[src/rtl/div_frac.sv]
// Sequential fractional divider: out = a/b in Q(WIDTH-1), one restoring-division
// quotient bit per cycle, with sign-aware saturation and error reporting on done.
module div_frac #(
  parameter int WIDTH = 16,
  parameter int QBITS = WIDTH - 1
) (
  input  logic             clock,
  input  logic             reset,
  input  logic             start,
  input  logic             signed_mode,
  input  logic [WIDTH-1:0] a,
  input  logic [WIDTH-1:0] b,
  output logic [WIDTH-1:0] out,
  output logic [WIDTH-1:0] rem,
  output logic             done,
  output logic             busy,
  output logic             div_err
);

  localparam int CW = (WIDTH > 2) ? $clog2(WIDTH) : 1;
  localparam int SH = WIDTH - 1 - QBITS;
  localparam logic [WIDTH-1:0] MAX_Q = {1'b0, {(WIDTH-1){1'b1}}};
  localparam logic [WIDTH-1:0] MIN_Q = {1'b1, {(WIDTH-1){1'b0}}};

  typedef enum logic [2:0] {IDLE, CHECK, ITER, FIX, DONE} state_t;

  state_t            state;
  logic [WIDTH-1:0]  a_p0, b_p0;
  logic              sm_p0;
  logic              neg_p1;
  logic [WIDTH:0]    num_p1;
  logic [WIDTH-1:0]  den_p1;
  logic [WIDTH-1:0]  quo_p1;
  logic [CW-1:0]     cnt_p1;

  logic [WIDTH-1:0]  mag_a, mag_b;
  logic              neg, illegal, ge;
  logic [WIDTH:0]    num_sh, num_nx;

  // Magnitude as an unsigned value; |MIN| maps naturally to 2^(WIDTH-1).
  function automatic logic [WIDTH-1:0] mag(input logic [WIDTH-1:0] x, input logic sm);
    logic signed [WIDTH-1:0] xs;
    xs = signed'(x);
    return (sm && x[WIDTH-1]) ? WIDTH'(-xs) : x;
  endfunction

  function automatic logic [WIDTH-1:0] sat_q(input logic n);
    return n ? MIN_Q : MAX_Q;
  endfunction

  function automatic logic [WIDTH-1:0] apply_sign(input logic [WIDTH-1:0] q, input logic n);
    logic signed [WIDTH-1:0] qs;
    qs = signed'(q);
    return n ? WIDTH'(-qs) : q;
  endfunction

  always_comb begin
    mag_a   = mag(a_p0, sm_p0);
    mag_b   = mag(b_p0, sm_p0);
    neg     = sm_p0 & (a_p0[WIDTH-1] ^ b_p0[WIDTH-1]);
    illegal = (b_p0 == '0) | (~sm_p0 & (a_p0[WIDTH-1] | b_p0[WIDTH-1]));
    num_sh  = num_p1 << 1;
    ge      = num_sh >= {1'b0, den_p1};
    num_nx  = ge ? (num_sh - {1'b0, den_p1}) : num_sh;
  end

  always_ff @(posedge clock or negedge reset) begin
    if (!reset) begin
      state   <= IDLE;
      out     <= '0;
      rem     <= '0;
      done    <= 1'b0;
      busy    <= 1'b0;
      div_err <= 1'b0;
      a_p0    <= '0;
      b_p0    <= '0;
      sm_p0   <= 1'b0;
      neg_p1  <= 1'b0;
      num_p1  <= '0;
      den_p1  <= '0;
      quo_p1  <= '0;
      cnt_p1  <= '0;
    end else begin
      case (state)
        // p0: operand capture
        IDLE: begin
          done <= 1'b0;
          if (start) begin
            a_p0  <= a;
            b_p0  <= b;
            sm_p0 <= signed_mode;
            busy  <= 1'b1;
            state <= CHECK;
          end
        end
        // p1: classification and early exits
        CHECK: begin
          neg_p1 <= neg;
          if (illegal) begin
            div_err <= 1'b1;
            out     <= MAX_Q;
            rem     <= '0;
            busy    <= 1'b0;
            done    <= 1'b1;
            state   <= DONE;
          end else if (mag_a > mag_b) begin
            div_err <= 1'b1;
            out     <= sat_q(neg);
            rem     <= '0;
            busy    <= 1'b0;
            done    <= 1'b1;
            state   <= DONE;
          end else if (a_p0 == '0) begin
            out   <= '0;
            rem   <= '0;
            busy  <= 1'b0;
            done  <= 1'b1;
            state <= DONE;
          end else if (mag_a == mag_b) begin
            out   <= sat_q(neg);
            rem   <= '0;
            busy  <= 1'b0;
            done  <= 1'b1;
            state <= DONE;
          end else begin
            num_p1 <= {1'b0, mag_a};
            den_p1 <= mag_b;
            quo_p1 <= '0;
            cnt_p1 <= '0;
            state  <= ITER;
          end
        end
        // p1: one restoring-division step per cycle
        ITER: begin
          num_p1 <= num_nx;
          quo_p1 <= {quo_p1[WIDTH-2:0], ge};
          cnt_p1 <= cnt_p1 + CW'(1);
          if (cnt_p1 == CW'(QBITS - 1)) state <= FIX;
        end
        // p2: left-justify, apply sign, publish
        FIX: begin
          out   <= apply_sign(quo_p1 << SH, neg_p1);
          rem   <= num_p1[WIDTH-1:0];
          busy  <= 1'b0;
          done  <= 1'b1;
          state <= DONE;
        end
        DONE: begin
          done    <= 1'b0;
          div_err <= 1'b0;
          if (start) begin
            a_p0  <= a;
            b_p0  <= b;
            sm_p0 <= signed_mode;
            busy  <= 1'b1;
            state <= CHECK;
          end else begin
            state <= IDLE;
          end
        end
        default: state <= IDLE;
      endcase
    end
  end

endmodule

[config.mk]
export PLATFORM = asap7
export DESIGN_NAME = div_frac
export DESIGN_NICKNAME = d
export VERILOG_FILES = /design/src/rtl/div_frac.sv
export SDC_FILE = /design/constraint.sdc
export NUM_CORES = 1
export LEC_CHECK = 0
export ABC_AREA = 1
export BUFFER_PORTS_ARGS = -buffer_cell BUFx4_ASAP7_75t_R
export CAP_MARGIN = 0
export CORE_MARGIN = 2
export CORE_UTILIZATION = 50
export CORNER = BC
export CTS_BUF_LIST = BUFx16f_ASAP7_75t_R
export DETAILED_ROUTE_END_ITERATION = 6
export GPL_TIMING_DRIVEN = 0
export PLACE_DENSITY = 0.7
export SLEW_MARGIN = 20
export SYNTH_ARGS = -nofsm -noshare
export SYNTH_HDL_FRONTEND = slang
export SYNTH_SLANG_ARGS = --single-unit
[constraint.sdc]
# times in ps, capacitances in fF
create_clock -name clock -period 440 [get_ports clock]
set_input_delay 22 -clock clock [delete_from_list [all_inputs] [get_ports clock]]
set_output_delay 22 -clock clock [all_outputs]
set_load 0.5 [all_outputs]
==> results.json, run 1 <==
{
  "firstDrtPassIters": 4,
  "num_vias": 9395,
  "row_count": 61,
  "regArea_um2": 47.0,
  "syn_area_um2": 138,
  "hold_path.class": "primary input to flop",
  "cp.arrival_ps": 410,
  "leakagePower_nw": 93.6,
  "io_pins": 71,
  "worst_slew_pin_slew_ps": 97.1,
  "setup_viol": 0,
  "pwr-share-clk_pct": 13.7,
  "multiInputGateArea_um2": 81.4,
  "cts_buffer_depth": 2,
  "grt_usage_pct": 7.85,
  "grt_pass1_vias": 8593,
  "grt-ovfl-total": 0,
  "start_util_pct": 50.7,
  "fmax_mhz": 2640,
  "swShare_pct": 48.0,
  "clk-insertion-delay-late_ps": 49,
  "critPathLaunchType": "flop",
  "min_period_ps": 379,
  "outcome": "finished clean",
  "critPathTopFamily": "simple AND/OR/NAND/NOR gates",
  "dpl_worst_slack_ps": 71.8,
  "fin_setup_tns_ps": 0,
  "timing.final.crit_share_pct": 86.1,
  "cts-resized-gates": 0,
  "cts.clk_slew.worst_paths_ps": 11,
  "path_max_fanout": 10,
  "hold_ws_ps": 5.09,
  "ir_worst_vdd_uv": 9010,
  "avgSynthCellArea_um2": 0.129,
  "cts_root_buffer": "BUFx16f",
  "fp.dieW_um": 20.6,
  "critical-path-max-stage-delay_ps": 61,
  "drive_gt1_share_pct": 27.3,
  "placed_cells": 1385,
  "yosysUniqueCellTypes": 40,
  "wl_per_cell_um": 1.82,
  "hpwl_um": 2130,
  "crit_path_end_kind": "flop",
  "finalHoldViolCount": 0,
  "postCtsSetupBuffers": 0,
  "portBuffers": 70,
  "mostFrequentLayoutCells": "212 x NAND2x1, 150 x INVx1, 124 x DFFASRHQNx1, 124 x TIEHIx1, 107 x OAI21x1",
  "numCtsBuffers": 17,
  "via_per_inst": 6.32,
  "p_seq_share_pct": 18.6,
  "finalCoreUtilization_pct": 61.4,
  "drtIter0Drc": 170,
  "crit_chain": "NAND2x2 -> NOR2x2 -> NAND3x2 -> OAI21x1 -> XOR2x2 -> XOR2x2 -> NAND2x1 -> NOR2x2 -> NAND2x2 -> OAI21x1 -> OAI21x1 -> BUFx6f -> NAND2x1 -> NAND2x1",
  "drc": 0,
  "switching_power_w": 0.00214,
  "drv_cap": 0,
  "antenna_left": 0,
  "cts-hold-fix-buffers": 64,
  "die_area_um2": 426,
  "rsz0062_at_grt": "no",
  "grt_max_degree": 125,
  "relSlewSlack_pct": 69.6,
  "core_area_um2": 273,
  "synth_seq_cells": 124,
  "ys_seq_area_share_pct": 33.9,
  "ys_warn_count": 1,
  "timing.final.ws_setup_ps": 61.4,
  "fin_nets": 1389,
  "slowest_stage": "DFFASRHQNx1",
  "tritoncts": "done",
  "instances_no_fill": 1486,
  "fillers": 1513,
  "wl_m4_um": 226,
  "die_y_um": 20.6,
  "htree_num_levels": 4,
  "power_density_nw_per_um2": 26700,
  "p_int_w": 0.00232,
  "wirelength_m2_um": 1100,
  "layout_commonest_cell": "NAND2x1",
  "gp_congestion": 0.596,
  "area.growth.synth_to_final_pct": 21.0,
  "grt_pass1_wl_um": 4390,
  "cts.sinks": 124,
  "worst-path-buf-inv": 1,
  "postSynthCellCount": 1070,
  "routed_wl_um": 2710,
  "skew_ps": 6.22,
  "power_frac_comb_pct": 67.7,
  "worstPathRequired_ps": 471,
  "n_antenna_cell": 0,
  "worstSetupPathType": "flop to flop",
  "slew_viol_final": 0,
  "wl_m3_um": 1340
}
final cells by class:
type	count	share of cell area [%]
buffer	38	2.04
clock inverter	15	1.19
inverter	152	3.99
multi-input combinational	755	48.6
tie	124	3.24
tap	122	2.12
clock buffer	17	3.25
sequential	124	28.1
timing repair buffer	139	7.56
Yosys cell counts, drive strengths merged:
cell type  instances  share of area (%)
OR2                4               0.27
OR3                2               0.14
OAI22              3               0.32
AOI22              1               0.11
AO21              81                5.1
OR4               12               0.89
XOR2              62                7.2
AOI21             40                3.4
AO31               1               0.17
NAND2            222                 14
NOR3               6               0.79
INV              152                4.8
XNOR2             31                3.6
OA21               9               0.66
MAJ                8               0.76
FA                 2               0.29
BUF               38                2.5
AND3               8               0.51
OAI21            107                9.0
AND4               4               0.29
NOR2             110                7.3
OR5                3               0.25
TIEHI              1              0.032
NAND3              9                1.2
AND2              29                1.9
DFFASRHQN        124                 34
AOI211             1               0.13
tightest hold or removal path, stage by stage:
cell	delay [ps]
BUFx2	10
BUFx4	17
AO21x1	15
power by group through the flow:
stage	registers, W	logic, W	clock network, W
final	0.000831	0.00302	0.000612
after global placement	0.000836	0.00299	0
after global routing	0.000845	0.00317	0.000634
after detailed placement	0.000839	0.00301	0
after floorplan	0.000809	0.00267	0
after CTS	0.000833	0.00303	0.000617
flip-flops by register name (all words and copies together) (netlist names):
signal   cells
b_p0        16
out         16
num_p1      16
neg_p1       1
cnt_p1       4
state        3
a_p0        16
done         1
rem         16
den_p1      16
div_err      1
quo_p1      16
busy         1
sm_p0        1
worst paths after layout:
path                       slack (ps)    start  depth (start not counted)        end
setup reg to reg                   61  a_p0[0]                         14    out[10]
max in group asynchronous         346    reset                          5  num_p1[7]
hold reg to reg                    38   rem[8]                          1     rem[8]
hold / removal                      5    b[10]                          3   b_p0[10]
min in group asynchronous          10    reset                          4      sm_p0
setup / recovery                   61  a_p0[0]                         14    out[10]
per-stage QoR:
stage                     cell area [µm²]  total power [W]
after floorplan                       144          0.00348
after global placement                155          0.00383
after detailed placement              155          0.00385
after CTS                             167          0.00448
after global routing                  168          0.00465
final                                 168          0.00447
logic make-up after synthesis:
| family | after synthesis | synth area share (%) |
|---|---|---|
| and+or+nand+nor | 409 | 28.0 |
| AOI/OAI and AO/OA | 243 | 18.9 |
| buffers and inverters | 190 | 7.28 |
| DFF | 124 | 33.9 |
| xor gates and xnor gates | 93 | 10.8 |
| adders and majority gates | 10 | 1.05 |
| other | 1 | 0.0316 |
routing by layer:
metal	GRT usage, %	vias up	part of all wire, %
M1	-	3774	-
M3	15.8	378	50
M5	1.47	0	1.5
M2	18.7	5200	41
M7	0	-	0
M4	2.28	43	8.4
M6	0	0	0
Power figures use the tool's default switching activity.
==> run 2: changes to the inputs <==
--- a/config.mk
+++ b/config.mk
@@ -5,7 +5,6 @@
 export SDC_FILE = /design/constraint.sdc
 export NUM_CORES = 1
 export LEC_CHECK = 0
-export ABC_AREA = 1
 export BUFFER_PORTS_ARGS = -buffer_cell BUFx4_ASAP7_75t_R
 export CAP_MARGIN = 0
 export CORE_MARGIN = 2
@@ -14,7 +13,8 @@
 export CTS_BUF_LIST = BUFx16f_ASAP7_75t_R
 export DETAILED_ROUTE_END_ITERATION = 6
 export GPL_TIMING_DRIVEN = 0
-export PLACE_DENSITY = 0.7
+export PLACE_DENSITY_LB_ADDON = 0.15
+export SKIP_LAST_GASP = 1
 export SLEW_MARGIN = 20
 export SYNTH_ARGS = -nofsm -noshare
 export SYNTH_HDL_FRONTEND = slang
==> run 2 against run 1 <==
  * The run now ends with negative hold slack unresolved
  * Synthesized area shrank 9.1%
  * Synthesized cell count shrank 17%
  * Combinational power shrank 20%
  * Clock power shrank 1%
  * Clock-buffer cell count is the same
  * Maximum frequency shrank 7.3%
==> results.json, run 2 <==
{
  "outcome": "finished with violations",
  "failed_checks": "negative hold slack",
  "ys_seq_area_share_pct": 37.3,
  "portBuffers": 70,
  "clk-insertion-delay-late_ps": 61,
  "slew_viol_final": 0,
  "slowest_stage": "DFFASRHQNx1",
  "worstPathRequired_ps": 473,
  "rsz0062_at_grt": "no",
  "via_per_inst": 7.18,
  "mostFrequentLayoutCells": "124 x DFFASRHQNx1, 124 x TIEHIx1, 104 x BUFx2",
  "grt_max_degree": 125,
  "postSynthCellCount": 883,
  "row_count": 58,
  "crit_chain": "AND3x1 -> BUFx2 -> AND2x2 -> AO221x1 -> XNOR2x2 -> OR5x1 -> OR5x1 -> NAND3x1 -> OR3x2 -> NAND2x2 -> INVx3 -> BUFx6f -> OA21x2",
  "path_max_fanout": 10,
  "cts_root_buffer": "BUFx16f",
  "cts-resized-gates": 0,
  "grt_pass1_wl_um": 4310,
  "yosysTopAreaCell": "DFFASRHQNx1",
  "worst-path-buf-inv": 3,
  "cts.clk_slew.worst_paths_ps": 10,
  "grt_pass1_vias": 8223,
  "crit_path_end_kind": "flop",
  "antenna_left": 0,
  "hold_ws_ps": -2.40,
  "skew_ps": 21.2,
  "ys_warn_count": 1,
  "synth_flop_cell": "DFFASRHQNx1",
  "avgSynthCellArea_um2": 0.143,
  "io_pins": 71,
  "fin_setup_tns_ps": 0,
  "pwr-share-clk_pct": 15.6,
  "multiInputGateArea_um2": 70.3,
  "p_seq_share_pct": 21.7,
  "swShare_pct": 40.4,
  "instances_no_fill": 1295,
  "relSlewSlack_pct": 66.8,
  "timing.final.crit_share_pct": 92.9,
  "synth.most_common_cell": "DFFASRHQNx1",
  "hpwl_um": 2060,
  "ys_top_cells_by_count": "124 x DFFASRHQNx1, 77 x AO21x1, 75 x INVx1, 65 x AND2x2, 53 x XNOR2x2",
  "switching_power_w": 0.00156,
  "yosysUniqueCellTypes": 51,
  "dpl_worst_slack_ps": 47.6,
  "regArea_um2": 47.0,
  "wl_m4_um": 267,
  "routed_wl_um": 2750,
  "finalHoldViolCount": 11,
  "critPathTopFamily": "simple AND/OR/NAND/NOR gates",
  "power_density_nw_per_um2": 25000,
  "synth_seq_cells": 124,
  "timing.final.ws_setup_ps": 31.4,
  "placed_cell_area_um2": 142,
  "drive_gt1_share_pct": 38.3,
  "cts-hold-fix-buffers": 48,
  "wirelength_m2_um": 1080,
  "ir_worst_vdd_uv": 8980,
  "finalCoreUtilization_pct": 62.4,
  "synthTopCellsByArea": "DFFASRHQNx1 37%, XNOR2x2 6.7%, AO21x1 5.3%, AND2x2 4.5%, NOR2x1 3.5%",
  "num_vias": 9297,
  "critPathLaunchType": "flop",
  "worstSetupPathType": "flop to flop",
  "setup_viol": 0,
  "postCtsSetupBuffers": 0,
  "drc": 0,
  "grt-ovfl-total": 0,
  "fin_nets": 1204,
  "start_util_pct": 51.0,
  "die_area_um2": 395,
  "drv_cap": 0,
  "synth.top_cell.area_share_pct": 37.3,
  "syn_area_um2": 126,
  "drtIter0Drc": 209,
  "tritoncts": "done",
  "wl_m3_um": 1340,
  "min_period_ps": 409,
  "fin_area_um2": 154,
  "die_y_um": 19.9,
  "core_area_um2": 247,
  "cts.sinks": 124,
  "power_frac_comb_pct": 62.7,
  "gp_congestion": 0.581,
  "fp.dieW_um": 19.9,
  "cp.arrival_ps": 442,
  "cts_buffer_depth": 2,
  "htree_num_levels": 4,
  "placed_cells": 1192,
  "critical-path-max-stage-delay_ps": 58,
  "n_antenna_cell": 0,
  "area.growth.synth_to_final_pct": 22.4,
  "crit_top_cell": "OR5x1",
  "fillers": 1333,
  "p_int_w": 0.00230,
  "worst_slew_pin_slew_ps": 106,
  "leakagePower_nw": 86.6,
  "wl_per_cell_um": 2.12,
  "firstDrtPassIters": 3,
  "grt_usage_pct": 8.45,
  "hold_path.class": "primary input to asynchronous set/reset pin",
  "fmax_mhz": 2450,
  "async_flop_share_pct": 100,
  "numCtsBuffers": 17
}
==> run 2: worst paths after layout <==
kind                            startpoint        end  slack (ps)  depth (start not counted)
worst max register to register     b_p0[4]    out[13]          31                         13
worst max-delay path               b_p0[4]    out[13]          31                         13
worst min-delay path                 reset  den_p1[9]          -2                          3
max in group asynchronous            reset  quo_p1[7]         396                          3
worst min register to register        done       done          39                          1
min in group clock                    b[9]    b_p0[9]           3                          4
==> run 2: power groups by stage <==
stage          Clock (W)  Sequential, W  Combinational (W)
3_5_place_dp           0       0.000844            0.00240
6_report        0.000603       0.000836            0.00242
4_1_cts         0.000602       0.000837            0.00241
5_1_grt         0.000622       0.000850            0.00251
2_1_floorplan          0       0.000815            0.00210
3_3_place_gp           0       0.000842            0.00238
==> run 2: metrics by stage <==
| stage | hold WS (ps) | power [W] |
|---|---|---|
| finish | -2.40 | 0.00386 |
| global route | 2.67 | 0.00398 |
| CTS | 0.151 | 0.00385 |
| detailed placement | 38.5 | 0.00324 |
| global placement | 38.5 | 0.00322 |
| floorplan | 5.10 | 0.00291 |
==> run 2: cells by family after synthesis <==
family,synth area share [%]
AOI/OAI and AO/OA,23.1
xor gates and xnor gates,9.05
adders and majority gates,1.37
buffers and inverters,6.79
DFF,37.3
other,0.0347
and+or+nand+nor,22.4
==> run 2: cell type report <==
type,instances,area share [%]
Sequential cell,124,30.5
Inverter,77,2.25
Tap cell,116,2.19
Timing Repair Buffer,141,8.31
Multi-Input combinational cell,625,45.6
Tie cell,124,3.52
Clock buffer,17,3.54
Clock inverter,15,0.775
Buffer,56,3.30
==> run 2: per-layer routing <==
layer	up-vias	part of all wire, %	global-route usage [%]
M3	483	49	16.7
M1	3549	-	-
M4	55	9.7	2.11
M6	0	0	0
M5	0	2.2	1.83
M2	5210	39	20.6
M7	-	0	0
==> run 2: worst reg2reg max path, stage by stage, from the launching register on <==
cell         delay, ps
DFFASRHQNx1         58
AND3x1              24
BUFx2               27
AND2x2              23
AO221x1             28
XNOR2x2             29
OR5x1               40
OR5x1               39
NAND3x1             18
OR3x2               24
NAND2x2             17
INVx3               17
BUFx6f              18
OA21x2              18
==> run 3: changes to the inputs <==
--- a/config.mk
+++ b/config.mk
@@ -8,7 +8,7 @@
 export BUFFER_PORTS_ARGS = -buffer_cell BUFx4_ASAP7_75t_R
 export CAP_MARGIN = 0
 export CORE_MARGIN = 2
-export CORE_UTILIZATION = 50
+export CORE_UTILIZATION = 35
 export CORNER = BC
 export CTS_BUF_LIST = BUFx16f_ASAP7_75t_R
 export DETAILED_ROUTE_END_ITERATION = 6
==> run 3 against run 2 <==
  * The flow now finishes without violations
  * Non-clock buffer count decreased by 1
  * Die area increased by 34%
  * Worst hold slack improved by 5.7 ps
  * Global-route usage decreased by 1.6 points
  * Sequential cell count unchanged
  * Final area increased by 0.73%
  * Register-to-register slack improved by 6 ps
==> results.json, run 3 (synthesis gave the netlist of run 2 again) <==
{
  "outcome": "finished clean",
  "worst-path-buf-inv": 4,
  "hpwl_um": 2270,
  "drc": 0,
  "area.growth.synth_to_final_pct": 23.3,
  "antenna_left": 0,
  "fin_setup_tns_ps": 0,
  "grt_pass1_wl_um": 4640,
  "die_area_um2": 528,
  "cts_root_buffer": "BUFx16f",
  "finalHoldViolCount": 0,
  "worstSetupPathType": "flop to flop",
  "postCtsSetupBuffers": 0,
  "rsz0062_at_grt": "no",
  "mostFrequentLayoutCells": "124 x DFFASRHQNx1, 124 x TIEHIx1, 103 x BUFx2",
  "cp.arrival_ps": 435,
  "tritoncts": "done",
  "clk-insertion-delay-late_ps": 50,
  "drtIter0Drc": 175,
  "fillers": 1903,
  "relSlewSlack_pct": 68.6,
  "grt_pass1_vias": 8315,
  "drive_gt1_share_pct": 38.4,
  "critical-path-max-stage-delay_ps": 53,
  "power.total_w": 0.00387,
  "num_vias": 9355,
  "die_y_um": 23.0,
  "firstDrtPassIters": 4,
  "whs_endpoint": "state[0]",
  "fp.dieW_um": 23.0,
  "hold_path.class": "primary input to flop",
  "cts-hold-fix-buffers": 64,
  "crit_chain": "OR2x2 -> BUFx2 -> BUFx3 -> AO32x1 -> AOI21x1 -> XNOR2x2 -> OR4x1 -> OR5x1 -> NAND3x1 -> OR3x2 -> AND2x4 -> INVx6 -> BUFx12f -> OAI22x1",
  "critPathTopFamily": "simple AND/OR/NAND/NOR gates",
  "cts_buffer_depth": 2,
  "worstPathRequired_ps": 472,
  "portBuffers": 70,
  "grt_max_degree": 125,
  "drv_cap": 0,
  "r2r_start": "sm_p0",
  "path_max_fanout": 10,
  "r2r_end": "quo_p1[12]",
  "setup_viol": 0,
  "power_density_nw_per_um2": 24900,
  "min_period_ps": 403,
  "hold_depth": 3,
  "fin_nets": 1203,
  "gp_congestion": 0.545,
  "grt_usage_pct": 6.84,
  "critPathLaunchType": "flop",
  "start_util_pct": 35.8,
  "via_per_inst": 7.11,
  "r2r_cells": 14,
  "core_area_um2": 352,
  "numCtsBuffers": 17,
  "slew_viol_final": 0,
  "cts.sinks": 124,
  "skew_ps": 6.23,
  "cts-resized-gates": 0,
  "crit_path_end_kind": "flop",
  "row_count": 69,
  "ir_worst_vdd_uv": 7530,
  "n_antenna_cell": 0,
  "io_pins": 71,
  "hold_start": "start",
  "routed_wl_um": 3030,
  "worst_slew_pin_slew_ps": 100,
  "rrSetupSlack_ps": 37,
  "fmax_mhz": 2480,
  "htree_num_levels": 4,
  "grt-ovfl-total": 0,
  "wl_per_cell_um": 2.30,
  "timing.final.crit_share_pct": 91.5,
  "leakagePower_nw": 86.8,
  "cts.clk_slew.worst_paths_ps": 13,
  "slowest_stage": "DFFASRHQNx1"
}
==> run 3: worst reg2reg max path, delay by kind of cell, from the launching register on <==
family	cells	stage delay, ps
AND/OR/NAND/NOR	6	156
XOR/XNOR	1	31
buffers and inverters	4	83
AO/OA/AOI/OAI	3	63
flip-flops	1	53
==> run 3: worst max-delay path by stage <==
stage	from	to	slack [ps]	cells past startpoint
3_3_place_gp	sm_p0	quo_p1[11]	46	14
6_report	sm_p0	quo_p1[12]	37	14
4_1_cts	b_p0[4]	quo_p1[9]	41	13
2_1_floorplan	b_p0[4]	quo_p1[10]	82	13
3_5_place_dp	sm_p0	quo_p1[11]	47	14
5_1_grt	b_p0[4]	quo_p1[11]	25	13
==> run 3: cell type report <==
class                   count  area (µm²)  share of cell area, %
inverters                  77        3.47                   2.23
multi-input cells         625        70.3                   45.3
well taps                 138        4.02                   2.59
clock buffers              17        5.45                   3.51
plain buffers              56        5.09                   3.28
clock inverters            14        1.75                   1.13
repair buffers            140        12.7                   8.21
flip-flops and latches    124        47.0                   30.3
tie cells                 124        5.42                   3.49
==> run 3: metal layers <==
layer | vias to the layer above | part of all wire (%) | track usage (%) | wire length [µm]
M1 | 3546 | - | - | -
M2 | 5407 | 44 | 17.0 | 1340
M3 | 353 | 48 | 13.1 | 1460
M4 | 49 | 6.0 | 1.80 | 182
M5 | 0 | 1.5 | 1.37 | 46
M6 | 0 | 0 | 0 | 0
M7 | - | 0 | 0 | 0
==> run 3: stage by stage <==
stage	utilization [%]	instances	area (µm²)	setup WS, ps	hold WS, ps
3_3_place_gp	40.5	1214	143	46.5	38.4
6_report	44.1	1315	155	37.3	3.30
4_1_cts	43.8	1309	154	40.9	0.177
5_1_grt	44.1	1315	155	25.3	1.08
2_1_floorplan	-	1006	131	81.7	5.10
3_5_place_dp	40.5	1214	143	46.7	38.4
==> run 3: power by group <==
part | leakage, nW | switching [W] | total [W] | internal [W]
Clock | 6.58 | 0.000237 | 0.000611 | 0.000374
Combinational | 66.1 | 0.00113 | 0.00242 | 0.00128
Sequential | 14.1 | 0.000200 | 0.000839 | 0.000639
